==> src/rtl/fetch_decode.sv <==
// fetch_decode: sequencer stage in front of the ALU.
// Fetches one instruction word per FETCH phase over a valid/request handshake,
// decodes it into ALU operand fields, and retires the ALU result in EXEC
// (register writeback, flag capture, PC update or branch).
// Optional feature macro: FD_HALT_EN (opcode 63 parks the machine in HALT
// until reset). With it undefined, opcode 63 is an ordinary NOP.
module fetch_decode #(
  parameter logic [31:0] RESET_PC = 32'h0000_0000
) (
  input  logic        clock,
  input  logic        reset_n,
  output logic        imem_req,
  output logic [31:0] imem_addr,
  input  logic        imem_valid,
  input  logic [31:0] imem_data,
  output logic [5:0]  alu_instr,
  output logic [31:0] alu_a,
  output logic [31:0] alu_b,
  output logic [31:0] alu_reg8,
  output logic [15:0] alu_value,
  output logic        alu_highlow,
  output logic        alu_f1,
  output logic        alu_f2,
  input  logic [31:0] alu_c,
  input  logic        alu_flag,
  input  logic        alu_addrch,
  input  logic [31:0] alu_naddr,
  output logic        halted
);

  typedef enum logic [1:0] {
    FETCH = 2'd0,
    EXEC  = 2'd1
`ifdef FD_HALT_EN
    ,
    HALT  = 2'd2
`endif
  } state_t;

  state_t      state_q, state_d;
  logic [31:0] pc_q, pc_d;
  logic [31:0] ir_q, ir_d;
  logic        f1_q, f1_d;
  logic        f2_q, f2_d;
  logic [31:0] regs_q [16];
  logic        wr_en;

  logic [5:0]  op;
  logic [3:0]  rd;
  logic [3:0]  ra;
  logic [3:0]  rb;

  assign op = ir_q[31:26];
  assign rd = ir_q[25:22];
  assign ra = ir_q[21:18];
  assign rb = ir_q[17:14];

  // The half-load (opcode 5) reads its A operand from rd, since rd is also the
  // value being partially overwritten; every other opcode reads A from ra.
  assign alu_instr   = op;
  assign alu_a       = (op == 6'd5) ? regs_q[rd] : regs_q[ra];
  assign alu_b       = regs_q[rb];
  assign alu_reg8    = regs_q[8];
  assign alu_value   = ir_q[15:0];
  assign alu_highlow = ir_q[16];
  assign alu_f1      = f1_q;
  assign alu_f2      = f2_q;

  // Request is gated by reset_n so memory never sees a fetch while in reset.
  assign imem_req  = reset_n && (state_q == FETCH);
  assign imem_addr = pc_q;

`ifdef FD_HALT_EN
  assign halted = (state_q == HALT);
`else
  assign halted = 1'b0;
`endif

  // Next-state logic: capture the word in FETCH, retire everything at once in EXEC.
  always_comb begin
    state_d = state_q;
    pc_d    = pc_q;
    ir_d    = ir_q;
    f1_d    = f1_q;
    f2_d    = f2_q;
    wr_en   = 1'b0;
    case (state_q)
      FETCH: begin
        if (imem_valid) begin
          ir_d    = imem_data;
          state_d = EXEC;
        end
      end
      EXEC: begin
        state_d = FETCH;
`ifdef FD_HALT_EN
        if (op == 6'd63) state_d = HALT;
        else
`endif
        begin
          wr_en = (op <= 6'd5);
          if ((op >= 6'd8) && (op <= 6'd13)) begin
            f2_d = f1_q;
            f1_d = alu_flag;
          end
          if (((op == 6'd14) || (op == 6'd15)) && alu_addrch) pc_d = alu_naddr;
          else pc_d = pc_q + 32'd1;
        end
      end
`ifdef FD_HALT_EN
      HALT: state_d = HALT;
`endif
      default: state_d = FETCH;
    endcase
  end

  // State, PC, IR, flags and register file; reset wins over any pending writeback.
  always_ff @(posedge clock) begin
    if (!reset_n) begin
      state_q <= FETCH;
      pc_q    <= RESET_PC;
      ir_q    <= '0;
      f1_q    <= 1'b0;
      f2_q    <= 1'b0;
      for (int i = 0; i < 16; i++) regs_q[i] <= '0;
    end else begin
      state_q <= state_d;
      pc_q    <= pc_d;
      ir_q    <= ir_d;
      f1_q    <= f1_d;
      f2_q    <= f2_d;
      if (wr_en) regs_q[rd] <= alu_c;
    end
  end

endmodule

==> config.mk <==
export PLATFORM = ihp-sg13g2
export DESIGN_NAME = fetch_decode
export DESIGN_NICKNAME = d
export VERILOG_FILES = /design/src/rtl/fetch_decode.sv
export SDC_FILE = /design/constraint.sdc
export NUM_CORES = 1
export LEC_CHECK = 0
export BUFFER_PORTS_ARGS = -buffer_cell sg13g2_buf_2
export CAP_MARGIN = 20
export CORE_UTILIZATION = 35
export DETAILED_ROUTE_END_ITERATION = 7
export PLACE_DENSITY = 0.53
export SYNTH_ARGS = -nofsm -noshare
export SYNTH_HDL_FRONTEND = slang
export SYNTH_SLANG_ARGS = --single-unit
==> constraint.sdc <==
create_clock -name clock -period 1.5 [get_ports clock]
set_input_delay 0.15 -clock clock [delete_from_list [all_inputs] [get_ports clock]]
set_output_delay 0.15 -clock clock [all_outputs]
set_load 0.005 [all_outputs]
---- Word level (Yosys, flattened, before mapping) ----
Memories as Yosys holds them, arrays and structs flattened. A register that Yosys moved wholly into a read port is not among the register bits.
Cells that the tools add are included.
storage, ports and cells
  register bits ........................... 67
  latch bits .............................. 0
  RAM bits ................................ 512
  ROM bits ................................ 0
  bits of input ports ..................... 101
  output and inout bits ................... 155
  logic and storage cells ................. 38
  memories ................................ 1
operators by class
  $add $sub $neg .......................... 1
  multipliers ............................. 0
  divide/modulo/power cells ............... 0
  magnitude comparators ................... 3
  equal/unequal tests ..................... 3
  shift-type cells ........................ 0
  multiplexer cells ....................... 16
  bitwise gates (word level) .............. 0
  reductions and logical operators ........ 9
memory list
  memory  words  bits a word  rd ports  clocked after Yosys merged registers in  write ports  line  text
  regs_q  16     32           4         3                                        16           45    logic [31:0] regs_q [16];
operators with widths
  kind                     number
  $mux W32                 3
  $add A32 B1 Y32 const B  1
  $reduce_or A32 Y1        1
  $mux W4                  7
  $eq A6 B4 Y1 const B     2
  $eq A6 B3 Y1 const B     1
  $ge A6 B4 Y1 const B     1
  $le A6 B3 Y1 const B     1
  $le A6 B4 Y1 const B     1
  $mux W1                  6
  $reduce_and A2 Y1        3
  $logic_and A1 B1 Y1      3
  $logic_not A2 Y1         1
  $logic_or A1 B1 Y1       1

---- Longest topological paths before layout ----
Gate-level depths: netlist of run 1.
  depth after elaboration ................. 7
  gate-level depth with buffers ........... 10
  gate-level depth less buffers ........... 5

---- Least setup slack after synthesis of run 1 ----
Ideal clock, no wire load.
  path kind ............................... flip-flop to output port
  from .................................... reg (tool-made name)
  to ...................................... out alu_a[18]
  arrival ................................. 1.145 ns
  data required time ...................... 1.350 ns
  setup slack ............................. 0.205 ns
  stages on the path, launching flop included .. 8
  buffers on the path ..................... 3
  path through ............................ dfrbpq_1 > buf_2 > buf_4 > buf_2 > mux4_1 > mux2_1 > a22oi_1 > nand2_1
RTL lines
  what              line  text
  end: declaration  17    output logic [31:0] alu_a,

==> Implementation_results.wiki, run 1 <==
{| class="wikitable"
! Metric !! Value
|-
| Status || finished, violations left
|-
| Violated checks || max-fanout violations, negative setup slack
|-
| Hpwl dp || 130 mm
|-
| Final setup violation count || 64
|-
| Maximum clock rate || 571 MHz
|-
| Post-route worst hold slack || 0.0858 ns
|-
| # H-tree levels || 4
|-
| Placeable core area || 0.194 sq mm
|-
| WL Metal4 || 3.34 mm
|-
| CP Capture Type || primary output
|-
| Worst setup margin || -0.251 ns
|-
| Routability congestion estimate || 0.540
|-
| HP Class || in -> reg
|-
| Cell accounting for the most synthesized area || dfrbpq_1
|-
| Slew at the pin closest to its max-slew limit || 0.290 ns
|-
| Data arrival at the endpoint of the critical path || 1.60 ns
|-
| Routed via count || 30300
|-
| Post-synth top cells || nand2_1, dfrbpq_1, o21ai_1
|-
| Metal2 routed wirelength after detailed routing || 85.0 mm
|-
| CTS clk-pin slew, worst paths || 0.03 ns
|-
| Final-report hold violation count || 0
|-
| Minimum period implied by the final worst setup slack || 1.75 ns
|-
| TritonCTS Buffers || 91
|-
| Highest fanout seen on the critical path || 6
|-
| Post-Synthesis Mean Instance Area || 19.7 sq um
|-
| Highest-delay cell along the critical path || dfrbpq_2
|-
| Total leakage power || 7280 nW
|-
| Number of global-route vias before repair || 31500
|-
| Proportion of netlist area held by the largest area contributor || 42.0%
|-
| Antenna violations before repair || 1
|-
| Final max-slew violation count || 0
|-
| Remaining global-route overflow || 0
|-
| Worst-Skew Late Latency || 0.35 ns
|-
| Count of mapped cells out of synthesis || 3497
|-
| Ordered cell list for the critical path || buf_8 > buf_16 > mux2_1 > o21ai_1 > nor2_2 > a221oi_1 > buf_2 > a22oi_1 > buf_2
|-
| Total track usage || 9.41%
|-
| Clock tree from TritonCTS || built
|-
| Fraction of final layout cells sized beyond drive strength 1 || 18.8%
|-
| Area added between synthesis and finish || 29.7%
|-
| Number of synthesized register bits || 591
|-
| Sinks on the clock net || 591
|-
| Basic-gate share of the synthesized area counting and, or, nand and nor cells || 13.9%
|-
| Vert. Die Dim || 479 um
|-
| WL final || 170 mm
|-
| Die width || 479 um
|-
| Library cells used by synthesis || 39
|-
| Number of tap instances || 0
|-
| Ys flop type || dfrbpq_1
|-
| # port buffers || 254
|-
| Total Metal3 wirelength after detailed routing || 81.4 mm
|-
| Final-stage net count || 4933
|-
| Seq/Total Area, Yosys || 42.0%
|-
| Pins over their fanout limit || 1
|-
| Maximum number of pins on one net before global-route repair || 17
|-
| Clk_skew || 0.0101 ns
|-
| I/O Pins || 256
|-
| CP Launch Type || register
|-
| Power per Cell Area || 451 mW/mm^2
|-
| Dominant cell type by count on the critical path || buf_2
|-
| Global-route wire length before repair || 248 mm
|-
| Mapped cell area || 0.0689 sq mm
|-
| Routed length per placed instance || 35.1 um
|-
| Type of the worst setup path || reg -> out
|-
| Floorplan die area || 0.229 sq mm
|-
| Post-detailed-route count of antenna-violating nets || 0
|-
| Total placed cells including tap cells || 4569
|-
| Count of unresolved DRC violations after routing || 0
|-
| Post-route non-filler standard cell count || 4837
|-
| Maximum clock insertion buffer count || 3
|-
| Post-synthesis mux area share || 26.6%
|-
| First-iteration detailed-routing DRC count || 1533
|-
| Cell chosen for the clock root || buf_16
|-
| Drt via density || 6.27
|-
| Number of standard-cell rows in the floorplan || 116
|-
| Setup repair after global routing missed its margin || true
|-
| Max-capacitance violation count || 0
|-
| Main area contributors after synthesis || dfrbpq_1, mux4_1, nand2_1
|-
| Starting Density || 35.5%
|-
| Area fraction in compound gates after synthesis || 9.08%
|-
| Slew headroom || 88.5%
|-
| Combinational family with the most area after synthesis || multiplexers
|-
| Syn. warnings || 1
|-
| Period utilisation layout || 117%
|-
| Xor and xnor fraction of the mapped netlist area || 0.0211%
|-
| # diodes || 0
|-
| Leading cell type by number of instances after synthesis || nand2_1
|-
| Final total negative setup slack || -7.81 ns
|-
| Worst ir drop on vdd || 12.0 mV
|-
| Required time worst endpoint || 1.35 ns
|-
| Total iterations of the first detailed-routing run || 5
|-
| Worst stage delay on the critical path || 0.21 ns
|}
## routing by layer
| metal | track usage [%] | share of wire [%] |
|---|---|---|
| Metal3 | 16.4 | 48 |
| Metal5 | 0 | 0.0082 |
| Metal4 | 0.199 | 2.0 |
| Metal2 | 21.5 | 50 |
## report_power, final
group	internal (mW)	switching [mW]
Sequential	21.5	0.0885
Clock	9.39	5.13
Combinational	2.58	1.56
## worst paths after layout
path                 startpoint  cells after the start  slack, ns            end
setup / recovery       register                      9      -0.25       alu_a[6]
hold / removal    imem_data[18]                      3       0.09       ir_q[18]
setup reg to reg       ir_q[30]                     10       0.13  regs_q[1][24]
hold reg to reg         ir_q[9]                      2       0.30        ir_q[9]
## state kept, by name, indices dropped and copies added, names as in the netlist, named ones only
name	flops
regs_q	512
imem_addr	32
ir_q	32
alu_f1	1
alu_f2	1
state_q	1
## logic make-up after synthesis
group	after synthesis
xor gates and xnor gates	1
muxes	529
AOI/OAI and AO/OA	672
other	2
DFF	591
and+or+nand+nor	1201
buffers and inverters	501
## critical path, delay by kind of cell, from the launching register on
kind            cells  cell delay [ns]
compound gates      3             0.42
flops               1             0.21
simple gates        1             0.07
buf+inv             4             0.39
mux                 1             0.15
## final cells by class
cell class                 instances  area, sq um
clock buffer                      97         4400
clock inverter                     1         5.44
tie                              592         4300
sequential                       591        29000
timing repair buffer            1109        17000
inverter                          44          247
fill                           11000       105000
multi-input combinational       2403        34400
## placed cells by master, fill, tap and decap left out, types with 2 or more instances in the layout
cell type,synthesis,routed
buf_2,77,347
dfrbpq_2,0,10
nor2b_2,0,2
nand3_1,151,151
dlygate4sd3_1,0,84
a21oi_1,53,53
mux4_1,436,436
or3_1,4,3
dfrbpq_1,591,581
nor2b_1,8,6
nand2_1,872,815
nand2b_1,36,35
mux2_1,93,93
buf_16,4,201
buf_1,226,311
and2_1,20,20
inv_1,42,43
tiehi,1,591
o21ai_1,552,552
a221oi_1,6,6
a21o_1,8,8
nor4_2,4,4
nor2_2,0,3
and4_1,3,3
nor4_1,6,6
nand2_2,0,57
or3_2,2,3
nand4_1,28,28
buf_4,58,72
or4_1,4,4
nand3b_1,3,3
nor3_2,13,13
buf_8,92,191
a22oi_1,52,52
nor2_1,30,27
nor3_1,14,14
## stage by stage
| step | power, mW | setup slack (ns) | cell area, sq um | util, % |
|---|---|---|---|---|
| after CTS | 40.2 | -0.316 | 87700 | 45.1 |
| after detailed placement | 25.3 | -0.0322 | 78700 | 40.5 |
| after global routing | 41.2 | -0.395 | 89300 | 46.0 |
| after global placement | 25.3 | -0.0421 | 78700 | 40.5 |
| final | 40.3 | -0.251 | 89300 | 46.0 |
| after floorplan | 24.3 | 0.205 | 73200 | - |
## timing repair
item / CTS / global route
hold endpoints to repair: 209 / 0
endpoints found under the setup margin: 65 / 578
setup buffers: 41 / 62
pin swaps: 40 / 45
hold buffers: 84 / 0
gates resized for setup: 317 / 137
No activity file was read; power rests on OpenSTA's default activity.
==> run 2: changes to the inputs <==
CORE_UTILIZATION = 56   (was 35)
PLACE_DENSITY = 0.78   (was 0.53)
==> Implementation_results.wiki, run 2 (synthesis results as in run 1) <==
{| class="wikitable"
! Metric !! Value
|-
| # H-tree levels || 4 (unchanged)
|-
| Metal2 routed wirelength after detailed routing || 99.0 mm (+16%)
|-
| Period utilisation layout || 131% (+15 points)
|-
| CP Launch Type || register
|-
| Final-layout fill cell count || 3982 (-64%)
|-
| Worst setup margin || -0.471 ns (-0.219 ns)
|-
| Hpwl dp || 120 mm (-7.4%)
|-
| Pins over their fanout limit || 1 (unchanged)
|-
| Placed Area || 0.0781 sq mm (-0.77%)
|-
| Routed length per placed instance || 44.8 um (+28%)
|-
| Slew headroom || 86.9% (-1.5 points)
|-
| First-iteration detailed-routing DRC count || 4823 (+210%)
|-
| WL final || 217 mm (+28%)
|-
| CTS clk-pin slew, worst paths || 0.03 ns (about the same)
|-
| Leading cell type in the layout, fill and taps excluded || nand2_1
|-
| Total placed cells including tap cells || 4510 (-1.3%)
|-
| Number of standard-cell rows in the floorplan || 92 (-21%)
|-
| Worst ir drop on vdd || 21.2 mV (+77%)
|-
| Status || finished, violations left
|-
| # port buffers || 254 (unchanged)
|-
| Final setup violation count || 326 (+410%)
|-
| Highest fanout seen on the critical path || 6 (unchanged)
|-
| Largest register FFs || 512 (unchanged)
|-
| Fraction of final layout cells sized beyond drive strength 1 || 23.8% (+5.0 points)
|-
| Routability congestion estimate || 0.537 (-0.63%)
|-
| Commonest cells after routing, fill and taps aside || nand2_1, tiehi, dfrbpq_1, o21ai_1, mux4_1
|-
| Violated checks || max-fanout violations, negative setup slack
|-
| Count of unresolved DRC violations after routing || 0 (unchanged)
|-
| Routed via count || 37900 (+25%)
|-
| Total leakage power || 2890 nW (-60%)
|-
| Minimum period implied by the final worst setup slack || 1.97 ns (+0.219 ns)
|-
| Die width || 386 um (-19%)
|-
| Global-route wire length before repair || 259 mm (+4.5%)
|-
| Area added between synthesis and finish || 33.7%
|-
| HP Class || in -> reg
|-
| Power per Cell Area || 442 mW/mm^2 (-2.0%)
|-
| Maximum clock rate || 507 MHz (-11%)
|-
| Cell chosen for the clock root || buf_16
|-
| Total Metal3 wirelength after detailed routing || 83.3 mm (+2.4%)
|-
| Max-capacitance violation count || 0 (unchanged)
|-
| Vert. Die Dim || 386 um (-19%)
|-
| Number of tap instances || 0 (unchanged)
|-
| Final-stage net count || 4948 (+0.30%)
|-
| Post-route worst hold slack || 0.0777 ns (-0.00812 ns)
|-
| # diodes || 0 (unchanged)
|-
| CP Capture Type || primary output
|-
| Maximum number of pins on one net before global-route repair || 17 (unchanged)
|-
| Required time worst endpoint || 1.35 ns (about the same)
|-
| Setup repair after global routing missed its margin || true
|-
| Sinks on the clock net || 591 (unchanged)
|-
| Data arrival at the endpoint of the critical path || 1.82 ns (+0.22 ns)
|-
| Worst-Skew Late Latency || 0.36 ns (about the same)
|-
| Total iterations of the first detailed-routing run || 5 (unchanged)
|-
| Slew at the pin closest to its max-slew limit || 0.327 ns (+0.0377 ns)
|-
| Register with the most flip-flops || regs_q
|-
| Type of the worst setup path || reg -> out
|-
| End-of-flow core utilization || 75.6% (+30 points)
|-
| Number of global-route vias before repair || 32600 (+3.3%)
|-
| Final total negative setup slack || -39.78 ns (-31.98 ns)
|-
| Post-detailed-route count of antenna-violating nets || 0 (unchanged)
|-
| Final-report hold violation count || 0 (unchanged)
|-
| Final max-slew violation count || 0 (unchanged)
|-
| Antenna violations before repair || 0 (-1)
|-
| I/O Pins || 256 (unchanged)
|-
| TritonCTS Buffers || 91 (unchanged)
|-
| Sum of internal, switching and leakage power || 40.7 mW (+1.1%)
|-
| Drt via density || 7.81 (+24%)
|-
| Maximum clock insertion buffer count || 3 (unchanged)
|-
| WL Metal4 || 34.1 mm (+920%)
|-
| Clk_skew || 0.0175 ns (+0.00744 ns)
|-
| Area taken by flip-flops and latches || 0.0290 sq mm (unchanged)
|-
| Setup slack at placement || -0.131 ns (-0.0989 ns)
|-
| Clock tree from TritonCTS || built
|-
| Area of all placed cells without fillers || 0.0921 sq mm (+3.1%)
|-
| Total track usage || 15.0% (+5.6 points)
|-
| Area taken by multi-input logic gates || 0.0351 sq mm (+2.2%)
|-
| Placeable core area || 0.122 sq mm (-37%)
|-
| Floorplan die area || 0.149 sq mm (-35%)
|-
| Starting Density || 56.5% (+21 points)
|-
| Remaining global-route overflow || 0 (unchanged)
|-
| Post-route non-filler standard cell count || 4852 (+0.31%)
|}
-- run 2: per-layer routing --
| layer | up-vias | global-route usage [%] | part of all wire (%) |
|---|---|---|---|
| Metal2 | 18200 | 37.6 | 46 |
| Metal4 | 96 | 1.55 | 16 |
| Metal1 | 15700 | - | - |
| Metal5 | - | 0.0917 | 0.39 |
| Metal3 | 3831 | 22.2 | 38 |
-- run 2: what timing repair did --
item	CTS	global route
setup endpoints to repair	161	331
gates resized for setup	284	513
hold endpoints to repair	184	0
hold buffers	80	0
pin swaps	28	65
setup buffers	67	113
-- run 2: area by class of cell --
| cell class | count | share of cell area [%] |
|---|---|---|
| tie | 592 | 4.67 |
| sequential | 591 | 31.5 |
| clock inverter | 1 | 0.00591 |
| multi-input combinational | 2403 | 38.1 |
| inverter | 44 | 0.268 |
| timing repair buffer | 1124 | 20.7 |
| clock buffer | 97 | 4.78 |
-- run 2: worst max-delay path, stage by stage (launching register included) --
cell,delay (ns)
dfrbpq_2,0.21
buf_16,0.10
buf_1,0.09
buf_8,0.09
buf_8,0.08
mux2_1,0.17
o21ai_1,0.21
nor2_2,0.12
a221oi_1,0.18
a22oi_1,0.11
buf_4,0.11
-- run 2: worst paths after layout --
kind	start	to	slack [ns]	cells after the start
setup / recovery	register	alu_a[6]	-0.47	10
hold / removal	imem_data[20]	register	0.08	3
setup reg to reg	ir_q[30]	regs_q[7][24]	-0.27	13
hold reg to reg	ir_q[19]	ir_q[19]	0.31	2
-- run 2: power breakdown --
part           switching, mW  internal [mW]  total (mW)
clock                   5.25           9.39        14.6
combinational           1.80           2.63        4.43
sequential             0.113           21.5        21.6
==> run 3: changes to the inputs <==
PLACE_DENSITY = 0.73   (was 0.78)
==> Implementation_results.wiki, run 3 (synthesis results as in run 1) <==
{| class="wikitable"
! Metric !! Value
|-
| Worst ir drop on vdd || 11.2 mV (-47%)
|-
| Floorplan die area || 0.149 sq mm (unchanged)
|-
| Largest register FFs || 512 (unchanged)
|-
| Area added between synthesis and finish || 26.8%
|-
| Data arrival at the endpoint of the critical path || 1.61 ns (-0.21 ns)
|-
| Maximum number of pins on one net before global-route repair || 17 (unchanged)
|-
| Post-detailed-route count of antenna-violating nets || 0 (unchanged)
|-
| Count of unresolved DRC violations after routing || 0 (unchanged)
|-
| Clock tree from TritonCTS || built
|-
| Setup repair after global routing missed its margin || true
|-
| Hpwl dp || 120 mm (about the same)
|-
| # H-tree levels || 4 (unchanged)
|-
| Slew headroom || 87.1% (+0.19 points)
|-
| Worst setup margin || -0.261 ns (+0.209 ns)
|-
| Vert. Die Dim || 386 um (unchanged)
|-
| Area taken by multi-input logic gates || 0.0343 sq mm (-2.4%)
|-
| Fraction of final layout cells sized beyond drive strength 1 || 17.9% (-5.8 points)
|-
| Critical hold path startpoint || alu_c[6]
|-
| Post-route non-filler standard cell count || 4794 (-1.2%)
|-
| CP Launch Type || register
|-
| Final-report hold violation count || 0 (unchanged)
|-
| Leading cell type in the layout, fill and taps excluded || nand2_1
|-
| Number of tap instances || 0 (unchanged)
|-
| Startpoint of the most critical register-to-register path || ir_q[31]
|-
| I/O Pins || 256 (unchanged)
|-
| Maximum clock insertion buffer count || 3 (unchanged)
|-
| Commonest cells after routing, fill and taps aside || nand2_1, tiehi, dfrbpq_1, o21ai_1, mux4_1
|-
| End-of-flow core utilization || 71.7% (-3.9 points)
|-
| Cell chosen for the clock root || buf_16
|-
| Reg2reg end || regs_q[5][24]
|-
| Period utilisation layout || 117% (-14 points)
|-
| First-iteration detailed-routing DRC count || 2241 (-54%)
|-
| Drt via density || 6.70 (-14%)
|-
| Starting Density || 56.5% (unchanged)
|-
| Area of all placed cells without fillers || 0.0874 sq mm (-5.1%)
|-
| Reg2reg path depth || 10 (-3)
|-
| Clk_skew || 0.0182 ns (+0.000704 ns)
|-
| Flop2flop setup slack || 0.01 ns (+0.28 ns)
|-
| Die width || 386 um (unchanged)
|-
| Total iterations of the first detailed-routing run || 5 (unchanged)
|-
| Cells on Worst Hold Path || 3 (unchanged)
|-
| Routed length per placed instance || 34.8 um (-22%)
|-
| Violated checks || max-fanout violations, negative setup slack
|-
| Routability congestion estimate || 0.536 (-0.26%)
|-
| Sinks on the clock net || 591 (unchanged)
|-
| Setup slack at placement || -0.0700 ns (+0.0611 ns)
|-
| Total leakage power || 2920 nW (+1.0%)
|-
| Placed Area || 0.0776 sq mm (-0.61%)
|-
| Final-layout fill cell count || 4957 (+24%)
|-
| Total track usage || 13.9% (-1.0 points)
|-
| Routed via count || 32100 (-15%)
|-
| Final setup violation count || 63 (-81%)
|-
| # port buffers || 254 (unchanged)
|-
| Power per Cell Area || 458 mW/mm^2 (+3.5%)
|-
| Placeable core area || 0.122 sq mm (unchanged)
|-
| Highest fanout seen on the critical path || 8 (+2)
|-
| Total placed cells including tap cells || 4529 (+0.42%)
|-
| Max-capacitance violation count || 0 (unchanged)
|-
| HP Class || in -> reg
|-
| Remaining global-route overflow || 0 (unchanged)
|-
| Maximum clock rate || 568 MHz (+12%)
|-
| Worst-Skew Late Latency || 0.35 ns (about the same)
|-
| Number of standard-cell rows in the floorplan || 92 (unchanged)
|-
| Number of global-route vias before repair || 31300 (-3.9%)
|-
| Register with the most flip-flops || regs_q
|-
| Global-route wire length before repair || 242 mm (-6.5%)
|-
| Area taken by flip-flops and latches || 0.0290 sq mm (about the same)
|-
| WL final || 167 mm (-23%)
|-
| # diodes || 0 (unchanged)
|-
| Minimum period implied by the final worst setup slack || 1.76 ns (-0.209 ns)
|-
| Status || finished, violations left
|-
| Pins over their fanout limit || 1 (unchanged)
|-
| TritonCTS Buffers || 91 (unchanged)
|-
| CP Capture Type || primary output
|-
| CTS clk-pin slew, worst paths || 0.03 ns (about the same)
|-
| Antenna violations before repair || 1 (+1)
|-
| Final max-slew violation count || 0 (unchanged)
|-
| Final-stage net count || 4890 (-1.2%)
|-
| Slew at the pin closest to its max-slew limit || 0.323 ns (-0.00469 ns)
|-
| Type of the worst setup path || reg -> out
|-
| Endpoint with the worst hold slack || regs_q[8][6]
|-
| Required time worst endpoint || 1.35 ns (about the same)
|}
==> run 3: changes by cell type in the layout (fill, tap and decap cells not counted), moves of 2 or more <==
cell and change:
nand2_2 -238, buf_4 +9, dlygate4sd3_1 +2, buf_2 +27, dfrbpq_1 -3, buf_1 +2
nand2_1 +238, buf_16 -92, dfrbpq_2 +3, buf_8 -6
==> run 3: worst max-delay path, stage by stage, from the launching register on <==
cell and delay [ns]:
dfrbpq_2 0.23, buf_16 0.11, buf_8 0.07, mux2_1 0.15, o21ai_1 0.14, nor2_2 0.07
a221oi_1 0.14, a22oi_1 0.21, buf_2 0.13
==> run 3: where the power goes <==
group | switching (mW) | internal [mW] | total [mW]
combinational | 1.54 | 2.47 | 4.02
sequential | 0.0993 | 21.5 | 21.6
clock | 4.93 | 9.39 | 14.3
==> run 3: worst max-delay path by stage <==
stage               slack, ns         to  depth (start not counted)
floorplan                0.21  alu_a[18]                          7
global placement        -0.05  alu_a[23]                          8
detailed placement      -0.07  alu_a[26]                          8
CTS                     -0.27   alu_a[6]                          7
global route            -0.41   alu_a[0]                          8
finish                  -0.26  alu_a[14]                          8
==> run 3: metrics by stage <==
step	hold slack (ns)	power, mW	setup TNS, ns
floorplan	0.237	24.3	0
global placement	0.292	25.1	-0.339
detailed placement	0.295	25.1	-0.595
CTS	0.00363	39.8	-12.07
global route	0.0156	40.8	-16.86
finish	0.0707	40.0	-7.54
==> run 3: layout make-up <==
class | count | share of cell area (%)
clock buffers | 97 | 5.04
inverters | 44 | 0.282
clock inverters | 1 | 0.00623
repair buffers | 1066 | 17.4
flip-flops and latches | 591 | 33.2
multi-input cells | 2403 | 39.2
tie cells | 592 | 4.92
==> run 3: per-layer routing <==
layer   GRT usage (%)  wire, um  vias to the layer above
Metal1              -         -                    15600
Metal2           33.5     83200                    15100
Metal3           22.5     73000                     1399
Metal4          0.733     10200                       16
Metal5         0.0367       179                        -
==> run 3: timing repair <==
| action | CTS | global route |
|---|---|---|
| endpoints found under the hold margin | 197 | 1 |
| cloned | 0 | 0 |
| pin swaps | 27 | 40 |
| setup endpoints to repair | 81 | 437 |
| gates resized for setup | 225 | 129 |
| setup buffers | 41 | 53 |
| hold buffers | 81 | 1 |
